### src/rtl/universal_shift_register_pkg.sv
// Shared definitions for the universal shift register.
// Contents: the mode code enumeration and a helper that classifies the shift-type modes,
// which are the modes that advance the word counter.
package universal_shift_register_pkg;

  localparam int unsigned MODE_W = 3;

  typedef enum logic [MODE_W-1:0] {
    ModeHold = 3'd0,
    ModeShl  = 3'd1,
    ModeShr  = 3'd2,
    ModeLoad = 3'd3,
    ModeRol  = 3'd4,
    ModeRor  = 3'd5,
    ModeAsr  = 3'd6,
    ModeRsvd = 3'd7
  } mode_e;

  function automatic logic is_shift_mode(mode_e m);
    return (m inside {ModeShl, ModeShr, ModeRol, ModeRor, ModeAsr});
  endfunction

endpackage

### src/rtl/universal_shift_register_if.sv
// Bus interface for the universal shift register.
// master: drives en, mode, sin_lsb, sin_msb, d; observes q, sout_msb, sout_lsb, word_done.
// slave : the register itself (inputs and outputs reversed).
interface universal_shift_register_if #(
  parameter int unsigned WIDTH = 8
);
  import universal_shift_register_pkg::*;

  logic              en;
  logic [MODE_W-1:0] mode;
  logic              sin_lsb;
  logic              sin_msb;
  logic [WIDTH-1:0]  d;
  logic [WIDTH-1:0]  q;
  logic              sout_msb;
  logic              sout_lsb;
  logic              word_done;

  modport master (
    output en, mode, sin_lsb, sin_msb, d,
    input  q, sout_msb, sout_lsb, word_done
  );

  modport slave (
    input  en, mode, sin_lsb, sin_msb, d,
    output q, sout_msb, sout_lsb, word_done
  );

endinterface

### src/rtl/universal_shift_register_shift_counter.sv
// Word counter for the universal shift register.
// Counts shift-type operations; on the WIDTH-th one it wraps to zero and raises o_wrap for
// exactly the following cycle.
// Ports: i_clk, i_reset (sync, active-high), i_inc (count one shift), i_clr (restart the word),
//        o_wrap (registered one-cycle word-complete pulse).
module universal_shift_register_shift_counter #(
  parameter int unsigned WIDTH = 8
) (
  input  logic i_clk,
  input  logic i_reset,
  input  logic i_inc,
  input  logic i_clr,
  output logic o_wrap
);

  localparam int unsigned CNT_W = $clog2(WIDTH + 1);
  localparam logic [CNT_W-1:0] LAST = CNT_W'(WIDTH - 1);

  logic [CNT_W-1:0] r_cnt;
  logic             r_wrap;

  always_ff @(posedge i_clk) begin
    if (i_reset) begin
      r_cnt  <= '0;
      r_wrap <= 1'b0;
    end else if (i_clr) begin
      r_cnt  <= '0;
      r_wrap <= 1'b0;
    end else if (i_inc) begin
      if (r_cnt == LAST) begin
        r_cnt  <= '0;
        r_wrap <= 1'b1;
      end else begin
        r_cnt  <= r_cnt + 1'b1;
        r_wrap <= 1'b0;
      end
    end else begin
      r_wrap <= 1'b0;
    end
  end

  assign o_wrap = r_wrap;

endmodule

### src/rtl/universal_shift_register.sv
// Universal shift register: WIDTH-bit register with hold, logical shift left/right,
// rotate left/right, arithmetic shift right and parallel load, selected per cycle by mode.
// Ports: i_clk, i_reset (sync, active-high), io_bus (slave modport: en, mode, sin_lsb, sin_msb,
//        d in; q, sout_msb, sout_lsb, word_done out).
// word_done pulses for one cycle after every WIDTH-th enabled shift-type operation.
module universal_shift_register
  import universal_shift_register_pkg::*;
#(
  parameter int unsigned      WIDTH       = 8,
  parameter logic [WIDTH-1:0] RESET_VALUE = '0
) (
  input  logic                              i_clk,
  input  logic                              i_reset,
  universal_shift_register_if.slave         io_bus
);

  logic [WIDTH-1:0] r_q;
  logic [WIDTH-1:0] w_q_next;
  mode_e            w_mode;
  logic             w_inc;
  logic             w_clr;
  logic             w_wrap;

  assign w_mode = mode_e'(io_bus.mode);

  // Serial inputs are only referenced inside their own shift arms, so an undriven tap
  // cannot leak into q in any other mode.
  always_comb begin
    w_q_next = r_q;
    if (io_bus.en) begin
      case (w_mode)
        ModeShl:  w_q_next = {r_q[WIDTH-2:0], io_bus.sin_lsb};
        ModeShr:  w_q_next = {io_bus.sin_msb, r_q[WIDTH-1:1]};
        ModeLoad: w_q_next = io_bus.d;
        ModeRol:  w_q_next = {r_q[WIDTH-2:0], r_q[WIDTH-1]};
        ModeRor:  w_q_next = {r_q[0], r_q[WIDTH-1:1]};
        ModeAsr:  w_q_next = {r_q[WIDTH-1], r_q[WIDTH-1:1]};
        default:  w_q_next = r_q;
      endcase
    end
  end

  assign w_inc = io_bus.en && is_shift_mode(w_mode);
  assign w_clr = io_bus.en && (w_mode == ModeLoad);

  always_ff @(posedge i_clk) begin
    if (i_reset) begin
      r_q <= RESET_VALUE;
    end else begin
      r_q <= w_q_next;
    end
  end

  universal_shift_register_shift_counter #(
    .WIDTH (WIDTH)
  ) u_shift_counter (
    .i_clk   (i_clk),
    .i_reset (i_reset),
    .i_inc   (w_inc),
    .i_clr   (w_clr),
    .o_wrap  (w_wrap)
  );

  assign io_bus.q         = r_q;
  assign io_bus.sout_msb  = r_q[WIDTH-1];
  assign io_bus.sout_lsb  = r_q[0];
  assign io_bus.word_done = w_wrap;

endmodule

### src/flat_wrapper.sv
// flat-port wrapper written by rule: the top's interface ports become plain ports
module universal_shift_register_flat import universal_shift_register_pkg::*;
#(
  parameter int unsigned      WIDTH       = 8,
  parameter logic [WIDTH-1:0] RESET_VALUE = '0
)
  (i_clk, i_reset, io_bus_en, io_bus_mode, io_bus_sin_lsb, io_bus_sin_msb, io_bus_d, io_bus_q, io_bus_sout_msb, io_bus_sout_lsb, io_bus_word_done);
  universal_shift_register_if #(.WIDTH(WIDTH)) io_bus_i ();
  input  logic i_clk;
  input  logic i_reset;
  input wire logic [$bits(io_bus_i.en)-1:0] io_bus_en;
  input wire logic [$bits(io_bus_i.mode)-1:0] io_bus_mode;
  input wire logic [$bits(io_bus_i.sin_lsb)-1:0] io_bus_sin_lsb;
  input wire logic [$bits(io_bus_i.sin_msb)-1:0] io_bus_sin_msb;
  input wire logic [$bits(io_bus_i.d)-1:0] io_bus_d;
  output wire logic [$bits(io_bus_i.q)-1:0] io_bus_q;
  output wire logic [$bits(io_bus_i.sout_msb)-1:0] io_bus_sout_msb;
  output wire logic [$bits(io_bus_i.sout_lsb)-1:0] io_bus_sout_lsb;
  output wire logic [$bits(io_bus_i.word_done)-1:0] io_bus_word_done;
  assign io_bus_i.en = io_bus_en;
  assign io_bus_i.mode = io_bus_mode;
  assign io_bus_i.sin_lsb = io_bus_sin_lsb;
  assign io_bus_i.sin_msb = io_bus_sin_msb;
  assign io_bus_i.d = io_bus_d;
  assign io_bus_q = io_bus_i.q;
  assign io_bus_sout_msb = io_bus_i.sout_msb;
  assign io_bus_sout_lsb = io_bus_i.sout_lsb;
  assign io_bus_word_done = io_bus_i.word_done;
  universal_shift_register #(.WIDTH(WIDTH), .RESET_VALUE(RESET_VALUE)) u_core (.i_clk(i_clk), .i_reset(i_reset), .io_bus(io_bus_i));
endmodule
### config.mk
export PLATFORM = asap7
export DESIGN_NAME = universal_shift_register_flat
export DESIGN_NICKNAME = d
export VERILOG_FILES = /design/src/rtl/universal_shift_register_pkg.sv /design/src/rtl/universal_shift_register_if.sv /design/src/rtl/universal_shift_register_shift_counter.sv /design/src/rtl/universal_shift_register.sv /design/src/flat_wrapper.sv
export SDC_FILE = /design/constraint.sdc
export NUM_CORES = 1
export LEC_CHECK = 0
export BUFFER_PORTS_ARGS = -buffer_cell BUFx4_ASAP7_75t_R
export CAP_MARGIN = 40
export CORE_ASPECT_RATIO = 1.4
export CORE_MARGIN = 1
export CORE_UTILIZATION = 40
export CORNER = TC
export DETAILED_ROUTE_END_ITERATION = 16
export PLACE_DENSITY_LB_ADDON = 0.1
export SLEW_MARGIN = 20
export SYNTH_ARGS = -nofsm -noshare
export SYNTH_HDL_FRONTEND = slang
export SYNTH_SLANG_ARGS = --single-unit
### constraint.sdc
# times in ps, capacitances in fF
create_clock -name i_clk -period 455 [get_ports i_clk]
set_input_delay 0 -clock i_clk [delete_from_list [all_inputs] [get_ports i_clk]]
set_output_delay 0 -clock i_clk [all_outputs]
set_load 1 [all_outputs]
== Yosys cells after proc, flatten, opt, wreduce, memory -nomap -nowiden ==
Cells that the tools add are included.
Word-level totals
  latch bits: 0
  flip-flop bits (word level): 13
  memories: 0
  input bits: 16
  RAM bits: 0
  ROM bits: 0
  logic and storage cells: 26
  output and inout bits: 11
Cells by class
  add/sub/neg operators: 1
  order comparisons: 0
  muxes and demuxes: 3
  divide/modulo/power cells: 0
  equality and inequality tests: 7
  bitwise logic cells: 2
  multiply operators: 0
  reductions and logical operators: 9
  shift operators: 0
Operator list (number)
  8-bit case mux with 6 select lines: 1
  5-bit nonzero test: 2
  3-bit equality test, second input constant: 3
  3-bit by 2-bit equality test with 1-bit output, second input constant: 2
  6-bit nonzero test: 1
  4-bit by 1-bit adder with 4-bit output, second input constant: 1
  4-bit by 3-bit equality test with 1-bit output, second input constant: 1
  4-bit two-way mux: 1
  3-bit by 1-bit equality test with 1-bit output, second input constant: 1
  3-bit AND reduction: 1
  3-bit OR reduction: 1
  1-bit logical AND: 2
  1-bit inverter: 2
  2-bit AND reduction: 1
  2-bit OR reduction: 1
  1-bit two-way mux: 1

== Depth between registers and ports, before layout ==
Gate-level depths: netlist of run 1.
  word-level depth: 5
  gate-level depth with buffers: 7

== By module ==
Synthesis of run 1 repeated with hierarchy kept, for this count alone.
Unflattened totals
  cells, all modules: 116
  area, all modules: 13.443 um2
Modules (own cells, without submodules)
  universal_shift_register: cells each 93, instances 1, sequential area each 2.333 um2, area an instance 10.439 um2
  universal_shift_register_shift_counter: cells each 23, instances 1, sequential area each 1.458 um2, area an instance 3.003 um2

== Worst setup path before layout of run 1 ==
No wires, ideal clock.
  path type: flip-flop to flip-flop
  start: register u_core.u_shift_counter.r_cnt[0]
  end: register u_core.u_shift_counter.r_wrap (netlist: u_core.u_shift_counter.o_wrap)
  setup slack: 258.3 ps
  buffers on the path: 0
  cell stages (with the launch flop): 5
  required time: 434.9 ps
  arrival time: 176.6 ps
  period minus slack after synthesis: 196.7 ps
  path through: DFFHQNx1 OR5x1 OR2x2 INVx2 AND3x2
Between the ends
  longest elaborated chain between the ends: 2
Ends and longest elaborated chain
  start, declared: line universal_shift_register_shift_counter.sv:19  | logic [CNT_W-1:0] r_cnt;
  start signal, assigned: line universal_shift_register_shift_counter.sv:34  | r_cnt <= r_cnt + 1'b1;
  4-bit by 3-bit equality test with 1-bit output: line universal_shift_register_shift_counter.sv:30  | if (r_cnt == LAST) begin
  1-bit two-way mux: line universal_shift_register_shift_counter.sv:30
  end signal, assigned: line universal_shift_register_shift_counter.sv:28  | r_wrap <= 1'b0;
  end signal, assigned: line universal_shift_register_shift_counter.sv:32  | r_wrap <= 1'b1;
  end signal, assigned: line universal_shift_register_shift_counter.sv:35  | r_wrap <= 1'b0;
  end, declared: line universal_shift_register_shift_counter.sv:20  | logic r_wrap;
No other way between the ends.
A chain may end at the register's enable or synchronous reset.

== Worst setup path after layout of run 1 ==
  start: register u_core.u_shift_counter.r_cnt[0]
  end: register u_core.u_shift_counter.r_cnt[0]
Between the ends
  longest elaborated chain between the ends: 2
  elaborated cells on any way between the ends: 3
Ends and longest elaborated chain (line)
  4-bit by 1-bit adder with 4-bit output / 4-bit by 3-bit equality test with 1-bit output (equally long branches): universal_shift_register_shift_counter.sv:34, universal_shift_register_shift_counter.sv:30
  4-bit two-way mux *: universal_shift_register_shift_counter.sv:30
Every way passes the cells marked *; elsewhere a longest branch is shown, timed or not.

==> flow_summary.ini, run 1 <==
[layout]
multiInputGateArea_um2 = 7.99
n_fill_cell = 213
layout-drive-gt1-share = 0.433
nets = 158
area_growth_pct = 30.1
final_cell_mix = BUFx4 (26), INVx1 (16), DFFHQNx1 (13)
layout_commonest_cell = BUFx4
ff_latch_area_um2 = 3.79
n_antenna_cell = 0

[worst_setup_path]
endpoint_kind = flip-flop
max_stage_delay_ps = 72
cp.required_ps = 490
worst_ep_arrival_time_ps = 249
crit_family = flip-flops
critPathBufInv = 2
worstPathCellList = INVx1, OR3x1, OA211x2, OA22x2, NOR2x1, BUFx2
path_max_fanout = 6
start_kind = flip-flop
cp_slowest_cell = DFFHQNx1
worstSetupPathType = flip-flop to flip-flop

[synthesis]
ys_ff_latch = 13
netlist_area_um2 = 13.4
ys_seq_area_frac = 0.283
yosys.cell_types.count = 28
async_flop_share = 0
syn_avg_cell_area_um2 = 0.116
synthFlopType = DFFHQNx1
ys_warn_count = 1
synthCells = 115
syn-num-nets = 131

[sta]
setup_violations = 0
hold_violations = 0
rsz0062_at_grt = no
final_max_slew_viol_count = 0
finalClockSkew_ps = 3.37
timing.final.crit_share = 0.470
period_needed_ps = 214
max_freq_mhz = 4670
worst_slew_pin_slew_ps = 94.3
maxSlewHeadroom = 0.705
fin_ws_ps = 241
tns_ps = 0

[place]
port_buffers = 26
place_hpwl_um = 239
dp_slack_ps = 250
finalWeightedCongestion = 0.487

[route]
ant_nets = 0
m4RoutedLength_um = 17
wl_per_cell_um = 1.55
wl_m2_um = 108
vias_per_cell = 5.80
num_vias = 1108
initialDrtViolationCount = 51
routed_wl_um = 296
drc = 0
m3_length_um = 154
drtPass1Iterations = 2

[clocking]
cts_sinks = 13
htreeDepth = 1
cts_tree = built
clk_path_buf_depth = 2
cts_setup_buffers = 0
cts_root_buf = BUFx2
clock_latency_ps = 42
cts_buffers = 3
cts.clk_slew.worst_paths_ps = 27

[global_routing]
grt_pass1_wl_um = 492
grt_overflow_total = 0
grt_max_degree = 14
grt_pass1_vias = 1119
track_usage = 0.0636

[power]
ir_worst_vdd_uv = 2520
p_leak_nw = 14.2
power.density_mw_per_mm2 = 5520

[floorplan]
design.core.area_um2 = 32.8
die_w_um = 6.89
fp.dieArea_um2 = 60.9
rows = 25
start_util = 0.408
fp.dieH_um = 8.84
io_pins = 27

[run]
maxCapViolations = 0

[run_status]
run_status = completed

[min_path]
hold_class = primary input to flip-flop
flip-flops by register name, indices dropped and copies added, names as in the netlist:
signal,flops
u_core.u_shift_counter.r_cnt,4
u_core.io_bus.q,8
u_core.u_shift_counter.o_wrap,1
worst paths after layout:
check	cells past startpoint	from	slack [ps]	endpoint
setup / recovery	6	u_core.u_shift_counter.r_cnt[0]$_SDFFE_PP0P_	241	u_core.u_shift_counter.r_cnt[0]$_SDFFE_PP0P_
hold / removal	4	io_bus_en	4	u_core.u_shift_counter.r_cnt[0]$_SDFFE_PP0P_
setup reg to reg	6	u_core.u_shift_counter.r_cnt[0]$_SDFFE_PP0P_	241	u_core.u_shift_counter.r_cnt[0]$_SDFFE_PP0P_
hold reg to reg	1	u_core.u_shift_counter.r_cnt[3]$_SDFFE_PP0P_	57	u_core.u_shift_counter.o_wrap$_SDFF_PP0_
what timing repair did:
action                                  in CTS  in global routing
hold buffers                                 3                  0
endpoints found under the setup margin       0                  0
hold endpoints to repair                     6                  0
gates resized for setup                      0                  0
report_power, final:
group / switching (W) / internal, W
registers: 0.00000266 / 0.0000366
clock network: 0.0000116 / 0.0000159
logic: 0.0000129 / 0.0000164
total: 0.0000271 / 0.0000689
cell families after synthesis:
| group | synth area share |
|---|---|
| AO/OA/AOI/OAI | 0.349 |
| XOR/XNOR | 0.0120 |
| buffers and inverters | 0.120 |
| flip-flops | 0.283 |
| AND/OR/NAND/NOR | 0.236 |
layer usage:
layer	share of wire	track usage	vias up
M6	0	0	0
M2	0.36	0.122	593
M7	0	0	-
M1	-	-	455
M3	0.52	0.137	43
M4	0.057	0.0201	17
M5	0.051	0.0276	0
worst min-delay path, cell delays in order:
cell    delay (ps)
BUFx4           22
OA22x2          18
NOR2x1           7
BUFx2           17
synth_stat cells, types with 3 or more instances:
master	count	area [um2]
AND2x2	4	0.350
OA211x2	11	1.28
INVx2	3	0.175
AO21x1	11	0.962
DFFHQNx1	13	3.79
NAND2x1	12	1.05
OR3x1	5	0.437
AO221x1	3	0.437
AND3x1	4	0.350
AOI21x1	7	0.816
INVx1	16	0.700
area by class of cell:
type | count | area share
clock buffers | 4 | 0.0243
inverters | 19 | 0.0503
multi-input cells | 76 | 0.459
flip-flops and latches | 13 | 0.218
well taps | 50 | 0.0838
repair buffers | 29 | 0.165
metrics by stage:
stage	instances	utilization	hold slack, ps	total power (W)	area (um2)
2_1_floorplan	115	-	-2.85	0.0000608	13.4
5_1_grt	191	0.531	3.46	0.0000990	17.4
6_report	191	0.531	4.00	0.0000960	17.4
3_3_place_gp	184	0.511	29.3	0.0000694	16.8
4_1_cts	191	0.531	3.07	0.0000966	17.4
3_5_place_dp	184	0.511	28.6	0.0000695	16.8
(Power assumes the default switching activity.)
==> run 2: changes to the inputs <==
Clock period 455 ps to 203 ps, I/O delays scaled along.
==> run 2 against run 1 <==
Die area stayed put; register-to-register slack worse by 240 ps; final cell count is 4.2% higher; sequential cell count stayed put; global-route usage is 0.086 points higher; final area is 3.9% higher; utilization is 2.1 points higher; clock power is 130% higher; critical endpoint is now u_core.u_shift_counter.o_wrap$_SDFF_PP0_; largest cell class unchanged; critical path depth is 2 lower; maximum frequency is 8.0% higher; combinational power is 130% higher.
==> flow_summary.ini, run 2 (same netlist as run 1, synthesis figures left out) <==
[layout]
fin_util = 0.552
nets = 166
layout-drive-gt1-share = 0.463
largest_register_ffs = 8
design_area_um2 = 18.1
area_growth_pct = 35.2
n_antenna_cell = 0
final_cell_mix = BUFx4 (26), INVx1 (16), DFFHQNx1 (13)
layout_commonest_cell = BUFx4

[route]
wl_per_cell_um = 1.49
routed_wl_um = 296
vias_per_cell = 5.71
drc = 0
num_vias = 1137
initialDrtViolationCount = 60
drtPass1Iterations = 2
ant_nets = 0

[min_path]
min_path_cells = 4
holdPathEnd = u_core.u_shift_counter.r_cnt[0]$_SDFFE_PP0P_
hold_class = primary input to flip-flop
hp-start = io_bus_en

[floorplan]
design.core.area_um2 = 32.8
die_w_um = 6.89
fp.dieArea_um2 = 60.9
io_pins = 27
rows = 25
start_util = 0.408
fp.dieH_um = 8.84

[clocking]
cts.clk_slew.worst_paths_ps = 27
cts_tree = built
clock_latency_ps = 42
htreeDepth = 1
cts_buffers = 3
clk_path_buf_depth = 2
cts_sinks = 13
cts_root_buf = BUFx2

[worst_setup_path]
rrSetupSlack_ps = 5
critPathBufInv = 1
cp.depth = 4
start_kind = flip-flop
cp.required_ps = 238
worstSetupPathType = flip-flop to flip-flop
path_max_fanout = 6
max_stage_delay_ps = 70
cp_slowest_cell = DFFHQNx1
worst_ep_arrival_time_ps = 233
endpoint_kind = flip-flop
worstPathCellList = OR5x1, OR2x2, INVx2, AND3x2
reg2regPathDepth = 4
crit_family = simple AND/OR/NAND/NOR gates
reg2reg_to = u_core.u_shift_counter.o_wrap$_SDFF_PP0_
r2r-start = u_core.u_shift_counter.r_cnt[0]$_SDFFE_PP0P_

[sta]
worst_slew_pin_slew_ps = 82.2
rsz0062_at_grt = no
max_freq_mhz = 5050
finalClockSkew_ps = 3.40
holdWs_ps = 2.79
final_max_slew_viol_count = 0
hold_violations = 0
period_needed_ps = 198
setup_violations = 0
tns_ps = 0
timing.final.crit_share = 0.976
maxSlewHeadroom = 0.743

[power]
p_leak_nw = 15.1
power.density_mw_per_mm2 = 12100
ir_worst_vdd_uv = 4890

[global_routing]
grt_pass1_vias = 1179
grt_overflow_total = 0
grt_pass1_wl_um = 509
track_usage = 0.0644
grt_max_degree = 12

[run]
maxCapViolations = 0

[place]
place_hpwl_um = 239
finalWeightedCongestion = 0.486
port_buffers = 26
dpl-instance-area_um2 = 17.4

[run_status]
run_status = completed
run 2: worst register-to-register path, delay by kind of cell, from the launching register on:
kind | cells | stage delay (ps)
flip-flops | 1 | 70
buffers and inverters | 1 | 8
AND/OR/NAND/NOR | 3 | 112
run 2: through the flow:
step | power, W | cells | worst slack (ps)
after global placement | 0.000158 | 191 | 4.25
after global routing | 0.000226 | 199 | 0.191
after detailed placement | 0.000158 | 191 | 1.73
after CTS | 0.000220 | 199 | 5.21
after floorplan | 0.000136 | 115 | 6.26
final | 0.000219 | 199 | 4.89
run 2: cell type report:
class	instances	area, um2
Inverter	19	0.875
Fill cell	193	14.7
Multi-Input combinational cell	76	7.99
Timing Repair Buffer	37	3.56
Sequential cell	13	3.79
Tap cell	50	1.46
Clock buffer	4	0.423
run 2: power by group:
part	switching [W]	total [W]	leakage (nW)	internal [W]
Sequential	0.00000570	0.0000877	2.92	0.0000819
Clock	0.0000267	0.0000624	0.512	0.0000357
Combinational	0.0000296	0.0000687	11.7	0.0000391
Total	0.0000620	0.000219	15.1	0.000157
run 2: how the worst max path moves through the flow:
| stage | start | to | slack (ps) |
|---|---|---|---|
| 6_report | u_core.u_shift_counter.r_cnt[0]$_SDFFE_PP0P_ | u_core.u_shift_counter.o_wrap$_SDFF_PP0_ | 5 |
| 2_1_floorplan | u_core.u_shift_counter.r_cnt[0]$_SDFFE_PP0P_ | u_core.u_shift_counter.o_wrap$_SDFF_PP0_ | 6 |
| 5_1_grt | u_core.u_shift_counter.r_cnt[0]$_SDFFE_PP0P_ | u_core.u_shift_counter.o_wrap$_SDFF_PP0_ | 0.2 |
| 3_3_place_gp | u_core.u_shift_counter.r_cnt[0]$_SDFFE_PP0P_ | u_core.u_shift_counter.o_wrap$_SDFF_PP0_ | 4 |
| 3_5_place_dp | u_core.u_shift_counter.r_cnt[0]$_SDFFE_PP0P_ | u_core.u_shift_counter.r_cnt[0]$_SDFFE_PP0P_ | 2 |
| 4_1_cts | u_core.u_shift_counter.r_cnt[0]$_SDFFE_PP0P_ | u_core.u_shift_counter.r_cnt[0]$_SDFFE_PP0P_ | 5 |
run 2: per-layer routing:
metal | part of all wire | wire (um) | GRT usage | vias to the layer above
M3 | 0.53 | 157 | 0.139 | 67
M7 | 0 | 0 | 0 | -
M4 | 0.071 | 21 | 0.0201 | 17
M1 | - | - | - | 471
M2 | 0.35 | 104 | 0.126 | 582
M5 | 0.044 | 13 | 0.0263 | 0
M6 | 0 | 0 | 0 | 0
run 2: repair_timing:
action | 4_1_cts | 5_1_grt
resized for setup | 0 | 0
hold buffers | 4 | 0
setup buffers | 0 | 0
hold endpoints to repair | 6 | 0
